--- src/rtl/video_timing_gen.sv ---
// Raster timing generator: counters, sync, display enable, look-ahead read strobe.
// Optional test-pattern output on o_rgb when VIDEO_TPG_EN is defined.
//
// state  | meaning
// S_IDLE | counters held at 0, outputs at idle levels, waiting for enable
// S_RUN  | counters advance every pixel clock, outputs follow counters one cycle later
module video_timing_gen #(
  parameter int   HDISP     = 800,
  parameter int   HFP       = 40,
  parameter int   HPULSE    = 128,
  parameter int   HBP       = 88,
  parameter int   VDISP     = 480,
  parameter int   VFP       = 1,
  parameter int   VPULSE    = 3,
  parameter int   VBP       = 21,
  parameter logic HS_POL    = 1'b0,
  parameter logic VS_POL    = 1'b0,
  parameter int   LOOKAHEAD = 1,
  localparam int  HTOTAL    = HDISP + HFP + HPULSE + HBP,
  localparam int  VTOTAL    = VDISP + VFP + VPULSE + VBP,
  localparam int  XW        = $clog2(HTOTAL),
  localparam int  YW        = $clog2(VTOTAL)
) (
  input  logic          i_pixel_clk,
  input  logic          i_pixel_rst,
  input  logic          i_enable,
  output logic          o_hs,
  output logic          o_vs,
  output logic          o_de,
  output logic          o_de_req,
  output logic [XW-1:0] o_x,
  output logic [YW-1:0] o_y,
  output logic          o_sof,
  output logic          o_eol
`ifdef VIDEO_TPG_EN
  ,
  output logic [23:0]   o_rgb
`endif
);

  generate
    if (LOOKAHEAD < 0 || LOOKAHEAD > HBP) begin : g_bad_lookahead
      $error("video_timing_gen: LOOKAHEAD must lie in 0..HBP");
    end
    if (HDISP == 0 || HFP == 0 || HPULSE == 0 || HBP == 0 ||
        VDISP == 0 || VFP == 0 || VPULSE == 0 || VBP == 0) begin : g_bad_timing
      $error("video_timing_gen: timing parameters must be non-zero");
    end
`ifdef VIDEO_TPG_EN
    if (HDISP % 8 != 0) begin : g_bad_bars
      $error("video_timing_gen: HDISP must be a multiple of 8 for the test pattern");
    end
`endif
  endgenerate

  typedef enum logic {S_IDLE, S_RUN} state_t;

  state_t        r_state;
  logic [XW-1:0] r_hcnt;
  logic [YW-1:0] r_vcnt;

  logic          r_hs, r_vs, r_de, r_de_req, r_sof, r_eol;
  logic [XW-1:0] r_x;
  logic [YW-1:0] r_y;

  int   w_h, w_v, w_ha, w_va;
  logic w_h_last, w_v_last, w_vis, w_hs_act, w_vs_act, w_wrap, w_req;

  always_comb begin
    w_h      = int'(r_hcnt);
    w_v      = int'(r_vcnt);
    w_h_last = (w_h == HTOTAL - 1);
    w_v_last = (w_v == VTOTAL - 1);
    w_vis    = (w_h < HDISP) && (w_v < VDISP);
    w_hs_act = (w_h >= HDISP + HFP) && (w_h < HDISP + HFP + HPULSE);
    w_vs_act = (w_v >= VDISP + VFP) && (w_v < VDISP + VFP + VPULSE);
    // Position LOOKAHEAD pixels ahead; it can spill into the next line or frame.
    w_ha     = w_h + LOOKAHEAD;
    w_va     = w_v;
    w_wrap   = 1'b0;
    if (w_ha >= HTOTAL) begin
      w_ha = w_ha - HTOTAL;
      w_va = w_v + 1;
      if (w_va == VTOTAL) begin
        w_va   = 0;
        w_wrap = 1'b1;
      end
    end
    // A lead into the next frame is only issued if that frame will actually run.
    w_req    = (w_ha < HDISP) && (w_va < VDISP) && (!w_wrap || i_enable);
  end

`ifdef VIDEO_TPG_EN
  localparam int BARW = HDISP / 8;

  logic [2:0]  w_bar;
  logic [23:0] w_color;
  logic [23:0] r_rgb;

  always_comb begin
    w_bar = 3'd0;
    for (int k = 1; k < 8; k++) begin
      if (w_h >= k * BARW) w_bar = 3'(k);
    end
    w_color = 24'h000000;
    case (w_bar)
      3'd0: w_color = 24'hFFFFFF;
      3'd1: w_color = 24'hFFFF00;
      3'd2: w_color = 24'h00FFFF;
      3'd3: w_color = 24'h00FF00;
      3'd4: w_color = 24'hFF00FF;
      3'd5: w_color = 24'hFF0000;
      3'd6: w_color = 24'h0000FF;
      3'd7: w_color = 24'h000000;
      default: w_color = 24'h000000;
    endcase
  end

  always_ff @(posedge i_pixel_clk) begin
    if (i_pixel_rst || r_state != S_RUN || !w_vis) r_rgb <= 24'h000000;
    else                                           r_rgb <= w_color;
  end

  assign o_rgb = r_rgb;
`endif

  always_ff @(posedge i_pixel_clk) begin
    if (i_pixel_rst) begin
      r_state  <= S_IDLE;
      r_hcnt   <= '0;
      r_vcnt   <= '0;
      r_hs     <= ~HS_POL;
      r_vs     <= ~VS_POL;
      r_de     <= 1'b0;
      r_de_req <= 1'b0;
      r_sof    <= 1'b0;
      r_eol    <= 1'b0;
      r_x      <= '0;
      r_y      <= '0;
    end else begin
      case (r_state)
        S_IDLE: begin
          if (i_enable) r_state <= S_RUN;
        end
        S_RUN: begin
          if (w_h_last) begin
            r_hcnt <= '0;
            if (w_v_last) begin
              r_vcnt <= '0;
              if (!i_enable) r_state <= S_IDLE;
            end else begin
              r_vcnt <= r_vcnt + 1'b1;
            end
          end else begin
            r_hcnt <= r_hcnt + 1'b1;
          end
        end
        default: r_state <= S_IDLE;
      endcase

      if (r_state == S_RUN) begin
        r_hs     <= w_hs_act ? HS_POL : ~HS_POL;
        r_vs     <= w_vs_act ? VS_POL : ~VS_POL;
        r_de     <= w_vis;
        r_de_req <= (LOOKAHEAD == 0) ? w_vis : w_req;
        r_sof    <= (w_h == 0) && (w_v == 0);
        r_eol    <= (w_h == HDISP - 1) && (w_v < VDISP);
        r_x      <= r_hcnt;
        r_y      <= r_vcnt;
      end else begin
        r_hs     <= ~HS_POL;
        r_vs     <= ~VS_POL;
        r_de     <= 1'b0;
        r_de_req <= 1'b0;
        r_sof    <= 1'b0;
        r_eol    <= 1'b0;
        r_x      <= '0;
        r_y      <= '0;
      end
    end
  end

  assign o_hs     = r_hs;
  assign o_vs     = r_vs;
  assign o_de     = r_de;
  assign o_de_req = r_de_req;
  assign o_x      = r_x;
  assign o_y      = r_y;
  assign o_sof    = r_sof;
  assign o_eol    = r_eol;

endmodule

--- config.mk ---
export PLATFORM = asap7
export DESIGN_NAME = video_timing_gen
export DESIGN_NICKNAME = d
export VERILOG_FILES = /design/src/rtl/video_timing_gen.sv
export SDC_FILE = /design/constraint.sdc
export NUM_CORES = 1
export LEC_CHECK = 0
export ABC_AREA = 1
export BUFFER_PORTS_ARGS = -buffer_cell BUFx2_ASAP7_75t_R
export CORE_ASPECT_RATIO = 1.1
export CORE_UTILIZATION = 55
export CORNER = BC
export CTS_CLUSTER_DIAMETER = 10
export DETAILED_ROUTE_END_ITERATION = 16
export PLACE_DENSITY = 0.79
export SYNTH_ARGS = -nofsm -noshare
export SYNTH_HDL_FRONTEND = slang
export SYNTH_SLANG_ARGS = --single-unit
--- constraint.sdc ---
# times in ps, capacitances in fF
create_clock -name i_pixel_clk -period 229 [get_ports i_pixel_clk]
set_input_delay 45.8 -clock i_pixel_clk [delete_from_list [all_inputs] [get_ports i_pixel_clk]]
set_output_delay 45.8 -clock i_pixel_clk [all_outputs]
set_load 3 [all_outputs]
==> reports/metrics.csv, run 1 <==
stage,metric,value,unit
status,status,"complete, no violations",
sta,final count of hold timing violations,0,
route,final wirelength,523,um
yosys,post-synth top area share,0.404,
global_route,largest net degree at the start of global routing,17,
pwr,VDD IR max,3.75,mV
finish,filler instances,303,
sta,RSZ-0062 raised after global routing,no,
cts,worst-skew pair later-pin latency,42,ps
sta,Max Clk Rate,4.64,GHz
sta,Least-Margin Pin Slew,68.1,ps
yosys,Synth Instances,276,
yosys,YS warnings,1,
global_route,first-pass GRT wire length,876,um
route,drc violations,0,
cts,post-CTS resize count,0,
yosys,Cell variety after synth,32,
global_route,Congestion Overflow GR,0,
finish,"most common cell after layout, fill and taps aside",INVx1,
worst_setup_path,Critical Path Start Type,register,
pwr,Lkg Pwr,23.6,nW
placement,Inst Count DP,363,
yosys,Mapped Nets,279,
route,Vias,2156,
cts,hold buffer count at CTS,0,
floorplanning,Die H,10.2,um
finish,layout cell share with drive strength beyond 1,0.309,
worst_setup_path,crit-path max FO,10,
sta,final cycle utilization of the critical path,0.941,
cts,CTS Buf Count,5,
placement,GP Congestion,0.517,
sta,"Slew Viols, Final",0,
route,DR pass1 iterations,2,
worst_setup_path,CP arrival,245,ps
worst_setup_path,crit path kind,register to register,
yosys,largest area contributor in the netlist,DFFHQNx1,
route,wire per inst,1.41,um
worst_setup_path,worst endpoint required time,258,ps
global_route,vias in the first global route,1981,
cts,H-tree depth,2,
placement,Port Buffers,28,
sta,setup TNS,0,ps
yosys,Post-Syn Area,33.9,um^2
yosys,Post-Syn Area per Cell,0.123,um^2
cts,postcts setup bufs,0,
route,post-route ant nets,0,
floorplanning,Initial Util,0.561,
cts,TritonCTS clock tree,done,
yosys,"top cells by area, synth","DFFHQNx1 40%, INVx1 7.5%, NAND2x1 7.2%",
sta,final setup fails,0,
floorplanning,Die W,9.48,um
min_path,HP Class,input pin to register,
sta,Max-slew headroom,0.787,
floorplanning,die area,97.0,um^2
job,MaxCap Viol Count,0,
floorplanning,row count,30,
worst_setup_path,Critical Path End Type,register,
route,Avg Vias per Cell,5.81,
finish,final layout net count,313,
floorplanning,I/O pin cnt,29,
cts,CTS Sinks,47,
route,drt first-iter violations,38,
floorplanning,Core Area,60.4,um^2
yosys,Yosys reg bits,47,
finish,"commonest non-fill, non-tap cells in the layout","58 x INVx1, 47 x DFFHQNx1, 34 x BUFx2, 28 x NAND2x1, 25 x NOR2x1",
global_route,Total Routing Usage GR,0.0711,
placement,hpwl dp,427,um
finish,P&R area growth vs syn,12.7,%
sta,worst clock skew,4.59,ps
finish,n_diodes,0,
cts,clk buf depth,2,
cts,Worst-path clk slew,32,ps
cts,Root Buffer,BUFx2,
finish,non-filler instance count after layout,371,
sta,fin crit period,216,ps
pwr,PD cells,13700,nW/um^2
yosys,sequential area share after synthesis,0.404,
## final cells by class
type	count	area, um^2	area share
clock inverter	2	0.146	0.00382
timing repair buffer	34	2.57	0.0672
clock buffer	6	0.437	0.0115
inverter	62	2.87	0.0752
multi-input combinational	160	16.7	0.438
sequential	47	13.7	0.359
tap	60	1.75	0.0458
## critical path, cell delays in order (launching register included)
cell      delay, ps
DFFHQNx1         55
NOR2x2           21
NAND3x2          21
NOR2x2           13
NAND2x2          16
NOR2x2           25
INVx6            16
OAI21x1          15
AOI211x1         15
## Yosys cell counts
library cell / n
AND2x2: 24
AND3x1: 6
AND3x2: 1
AND4x1: 1
AND5x1: 2
AO21x1: 10
AOI211x1: 1
AOI21x1: 13
AOI22x1: 1
BUFx2: 6
BUFx6f: 1
DFFHQNx1: 47
INVx1: 58
INVx2: 1
INVx3: 1
INVx4: 1
INVx6: 1
NAND2x1: 28
NAND2x2: 1
NAND3x1: 3
NAND3x2: 1
NOR2x1: 25
NOR2x2: 4
NOR3x1: 3
OA211x2: 5
OA21x2: 5
OAI21x1: 8
OR3x1: 1
OR4x1: 5
OR4x2: 2
OR5x1: 3
XOR2x2: 7
## power by group
part / switching [mW] / internal [mW]
combinational: 0.0322 / 0.0223
sequential: 0.00901 / 0.317
clock: 0.101 / 0.0405
## layer usage
| layer | vias to the layer above | track usage | wire [um] | share of wire |
|---|---|---|---|---|
| M4 | 13 | 0.0265 | 58 | 0.11 |
| M6 | 0 | 0 | 0 | 0 |
| M5 | 0 | 0.0189 | 11 | 0.021 |
| M2 | 1106 | 0.158 | 204 | 0.39 |
| M3 | 116 | 0.142 | 249 | 0.48 |
| M1 | 921 | - | - | - |
| M7 | - | 0 | 0 | 0 |
## final timing paths
path	from	endpoint	slack [ps]	depth (start not counted)
min	i_enable	r_state$_SDFF_PP0_	19	2
min reg2reg	r_vcnt[1]$_SDFFE_PP0P_	r_vcnt[1]$_SDFFE_PP0P_	45	1
max reg2reg	r_hcnt[1]$_SDFFE_PP0P_	r_vcnt[6]$_SDFFE_PP0P_	13	8
max	r_hcnt[1]$_SDFFE_PP0P_	r_vcnt[6]$_SDFFE_PP0P_	13	8
## metrics by stage
stage | power [mW] | setup WS (ps) | util | hold WS [ps] | instance area (um^2)
after floorplan | 0.385 | 35.2 | - | 40.5 | 33.9
after detailed placement | 0.392 | 22.4 | 0.623 | 43.4 | 37.6
final | 0.522 | 13.4 | 0.633 | 19.3 | 38.2
after global placement | 0.392 | 26.6 | 0.623 | 43.4 | 37.6
after CTS | 0.523 | 16.4 | 0.633 | 19.2 | 38.2
after global routing | 0.534 | 5.68 | 0.633 | 17.4 | 38.2
## flip-flops by register name (all words and copies together), names as in the netlist
name and count:
r_state 1, r_hcnt 11, o_sof 1, o_eol 1, o_vs 1, o_hs 1, r_vcnt 9, o_de 1
o_y 9, o_de_req 1, o_x 11
## cells by family after synthesis
group,after synthesis,share of synthesized area
compound gates,43,0.140
buf+inv,69,0.102
simple gates,110,0.321
xor+xnor,7,0.0331
flops,47,0.404
Note: power is estimated with default switching activity, not from simulation.
==> run 2: changes to the inputs <==
--- a/config.mk
+++ b/config.mk
@@ -10,6 +10,7 @@
 export CORE_ASPECT_RATIO = 1.1
 export CORE_UTILIZATION = 55
 export CORNER = BC
+export CTS_BUF_LIST = BUFx16f_ASAP7_75t_R
 export CTS_CLUSTER_DIAMETER = 10
 export DETAILED_ROUTE_END_ITERATION = 16
 export PLACE_DENSITY = 0.79
==> run 2 against run 1 <==
Compared with the run above: cell count unchanged; clock power is 130% higher; largest power group unchanged; critical endpoint unchanged; utilization grew 2.0 points; worst hold slack better by 12 ps; combinational power increased by 1%; sequential cell count unchanged; clock skew fell by 1.8 ps; sequential share of layout area fell by 1.1 points.
==> reports/metrics.csv, run 2 (same netlist as run 1, synthesis figures left out) <==
stage,metric,value,unit,change
finish,Final Util,0.653,,+0.0200
finish,"commonest non-fill, non-tap cells in the layout","59 x INVx1, 47 x DFFHQNx1, 28 x NAND2x1, 28 x BUFx2, 25 x NOR2x1",,
sta,final cycle utilization of the critical path,0.927,,-0.0143
sta,"Slew Viols, Final",0,,unchanged
pwr,clock share of power,0.458,,+0.186
finish,filler instances,280,,-7.6%
finish,final layout net count,313,,unchanged
global_route,vias in the first global route,2015,,+1.7%
route,drc violations,0,,unchanged
pwr,Switching Power,163,uW,+14%
floorplanning,Core Area,60.4,um^2,unchanged
worst_setup_path,largest stage delay on the critical path,51,ps,-5 ps
sta,Least-Margin Pin Slew,70.5,ps,+2.42 ps
sta,Max-slew headroom,0.780,,-0.00755
worst_setup_path,Critical Path End Type,register,,
worst_setup_path,Critical Path Start Type,register,,
floorplanning,I/O pin cnt,29,,unchanged
cts,H-tree depth,2,,unchanged
cts,postcts setup bufs,0,,unchanged
pwr,sequential power share,0.464,,-0.160
worst_setup_path,crit-path max FO,10,,unchanged
placement,Port Buffers,28,,unchanged
route,Avg Vias per Cell,5.92,,+1.9%
worst_setup_path,cell family with most CP delay,simple AND/OR/NAND/NOR gates,,
pwr,Internal,547,uW,+44%
pwr,Lkg Pwr,25.0,nW,+5.9%
route,Routed M3 length,265,um,+6.4%
pwr,Switching Share,0.230,,-0.0434
global_route,Total Routing Usage GR,0.0730,,+0.00189
floorplanning,die area,97.0,um^2,unchanged
global_route,largest net degree at the start of global routing,17,,unchanged
floorplanning,Die W,9.48,um,unchanged
cts,CTS Buf Count,5,,unchanged
worst_setup_path,Worst R2R End,r_vcnt[6]$_SDFFE_PP0P_,,
worst_setup_path,R2R setup slack,17,ps,+3 ps
route,highest metal used,M5,,
route,wire per inst,1.47,um,+4.0%
route,DR pass1 iterations,2,,unchanged
worst_setup_path,slowest CP cell,DFFHQNx1,,
worst_setup_path,"critical path, cell by cell","NOR2x2, NAND3x2, NOR2x2, NAND2x2, NOR2x2, INVx6, OAI21x1, AOI211x1",,
worst_setup_path,FF-to-FF Start,r_hcnt[1]$_SDFFE_PP0P_,,
finish,P&R area growth vs syn,16.3,%,
worst_setup_path,worst endpoint required time,248,ps,-10 ps
worst_setup_path,most used cell along the critical path,NOR2x2,,
worst_setup_path,Buf/Inv on CP,1,,unchanged
route,post-route ant nets,0,,unchanged
worst_setup_path,crit path kind,register to register,,
sta,final setup fails,0,,unchanged
placement,GP Congestion,0.517,,unchanged
finish,"most common cell after layout, fill and taps aside",INVx1,,
sta,RSZ-0062 raised after global routing,no,,
sta,worst clock skew,2.79,ps,-1.81 ps
min_path,Hold Crit Endpoint,r_state$_SDFF_PP0_,,
worst_setup_path,CP arrival,231,ps,-14 ps
min_path,Min-Delay Startpoint,i_enable,,
sta,setup ws final,16.7,ps,+3.28 ps
global_route,first-pass GRT wire length,909,um,+3.8%
cts,post-CTS resize count,0,,unchanged
route,drt first-iter violations,43,,+13%
worst_setup_path,FF-to-FF path depth,8,,unchanged
sta,final count of hold timing violations,0,,unchanged
finish,layout cell share with drive strength beyond 1,0.305,,-0.00322
status,status,"complete, no violations",,
floorplanning,Die H,10.2,um,unchanged
min_path,HP Class,input pin to register,,
job,MaxCap Viol Count,0,,unchanged
finish,n_diodes,0,,unchanged
floorplanning,Initial Util,0.561,,unchanged
route,Vias,2197,,+1.9%
route,M2 wire length,211,um,+3.4%
cts,worst-skew pair later-pin latency,32,ps,-9 ps
route,final wirelength,544,um,+4.0%
sta,setup TNS,0,ps,unchanged
cts,CTS Sinks,47,,unchanged
placement,hpwl dp,427,um,unchanged
cts,hold buffer count at CTS,0,,unchanged
sta,fin crit period,212,ps,-3.28 ps
cts,Root Buffer,BUFx16f,,
sta,Max Clk Rate,4.71,GHz,+1.5%
route,DR WL M4,56,um,-3.4%
pwr,VDD IR max,6.56,mV,+75%
pwr,combinational share of power,0.078,,-0.026
cts,TritonCTS clock tree,done,,
global_route,Congestion Overflow GR,0,,unchanged
cts,Worst-path clk slew,11,ps,-21 ps
placement,dpl ws,22.4,ps,unchanged
cts,clk buf depth,2,,unchanged
pwr,PD cells,18000,nW/um^2,+32%
min_path,Hold Crit Depth,2,,unchanged
floorplanning,row count,30,,unchanged
[run 2: cell types whose count changed in the layout (fill, tap and decap cells not counted)]
cell	delta
BUFx2	-6
BUFx16f	+5
INVx1	+1
[run 2: metal layers]
metal,global-route usage,vias up
M1,-,921
M2,0.162,1149
M3,0.150,113
M4,0.0261,14
M5,0.0162,0
M6,0,0
M7,0,-
[run 2: final cells by class]
type                            count  area, um^2  share of cell area
Inverter                           62        2.87              0.0729
Tap cell                           60        1.75              0.0444
Clock inverter                      3       0.190             0.00481
Clock buffer                        5        1.60              0.0407
Timing Repair Buffer               34        2.57              0.0651
Sequential cell                    47        13.7               0.348
Multi-Input combinational cell    160        16.7               0.424
[run 2: metrics by stage]
step,instances,power (mW),cell area (um^2),hold slack (ps)
2_1_floorplan,276,0.385,33.9,40.5
3_3_place_gp,363,0.392,37.6,43.4
3_5_place_dp,363,0.392,37.6,43.4
4_1_cts,371,0.712,39.4,31.8
5_1_grt,371,0.723,39.4,31.1
6_report,371,0.710,39.4,31.6
[run 2: how the worst max path moves through the flow]
stage / start / end / slack, ps / cells past startpoint
detailed placement: r_hcnt[6]$_SDFFE_PP0P_ / r_vcnt[7]$_SDFFE_PP0P_ / 22 / 8
global placement: r_hcnt[6]$_SDFFE_PP0P_ / r_vcnt[7]$_SDFFE_PP0P_ / 27 / 8
CTS: r_hcnt[1]$_SDFFE_PP0P_ / r_vcnt[6]$_SDFFE_PP0P_ / 21 / 8
finish: r_hcnt[1]$_SDFFE_PP0P_ / r_vcnt[6]$_SDFFE_PP0P_ / 17 / 8
global route: r_hcnt[1]$_SDFFE_PP0P_ / r_vcnt[6]$_SDFFE_PP0P_ / 9 / 8
floorplan: r_hcnt[5]$_SDFFE_PP0P_ / r_vcnt[7]$_SDFFE_PP0P_ / 35 / 8
[run 2: worst register-to-register path: cells and delay by family (launching register included)]
kind | cells | stage delay (ps)
AOI/OAI and AO/OA | 2 | 31
DFF | 1 | 51
buffers and inverters | 1 | 18
and+or+nand+nor | 5 | 99
[run 2: power by group through the flow]
stage          Sequential, mW  Combinational [mW]  Clock [mW]
2_1_floorplan           0.335              0.0501           0
3_3_place_gp            0.338              0.0543           0
3_5_place_dp            0.338              0.0544           0
4_1_cts                 0.330              0.0550       0.327
5_1_grt                 0.330              0.0574       0.336
6_report                0.330              0.0552       0.326
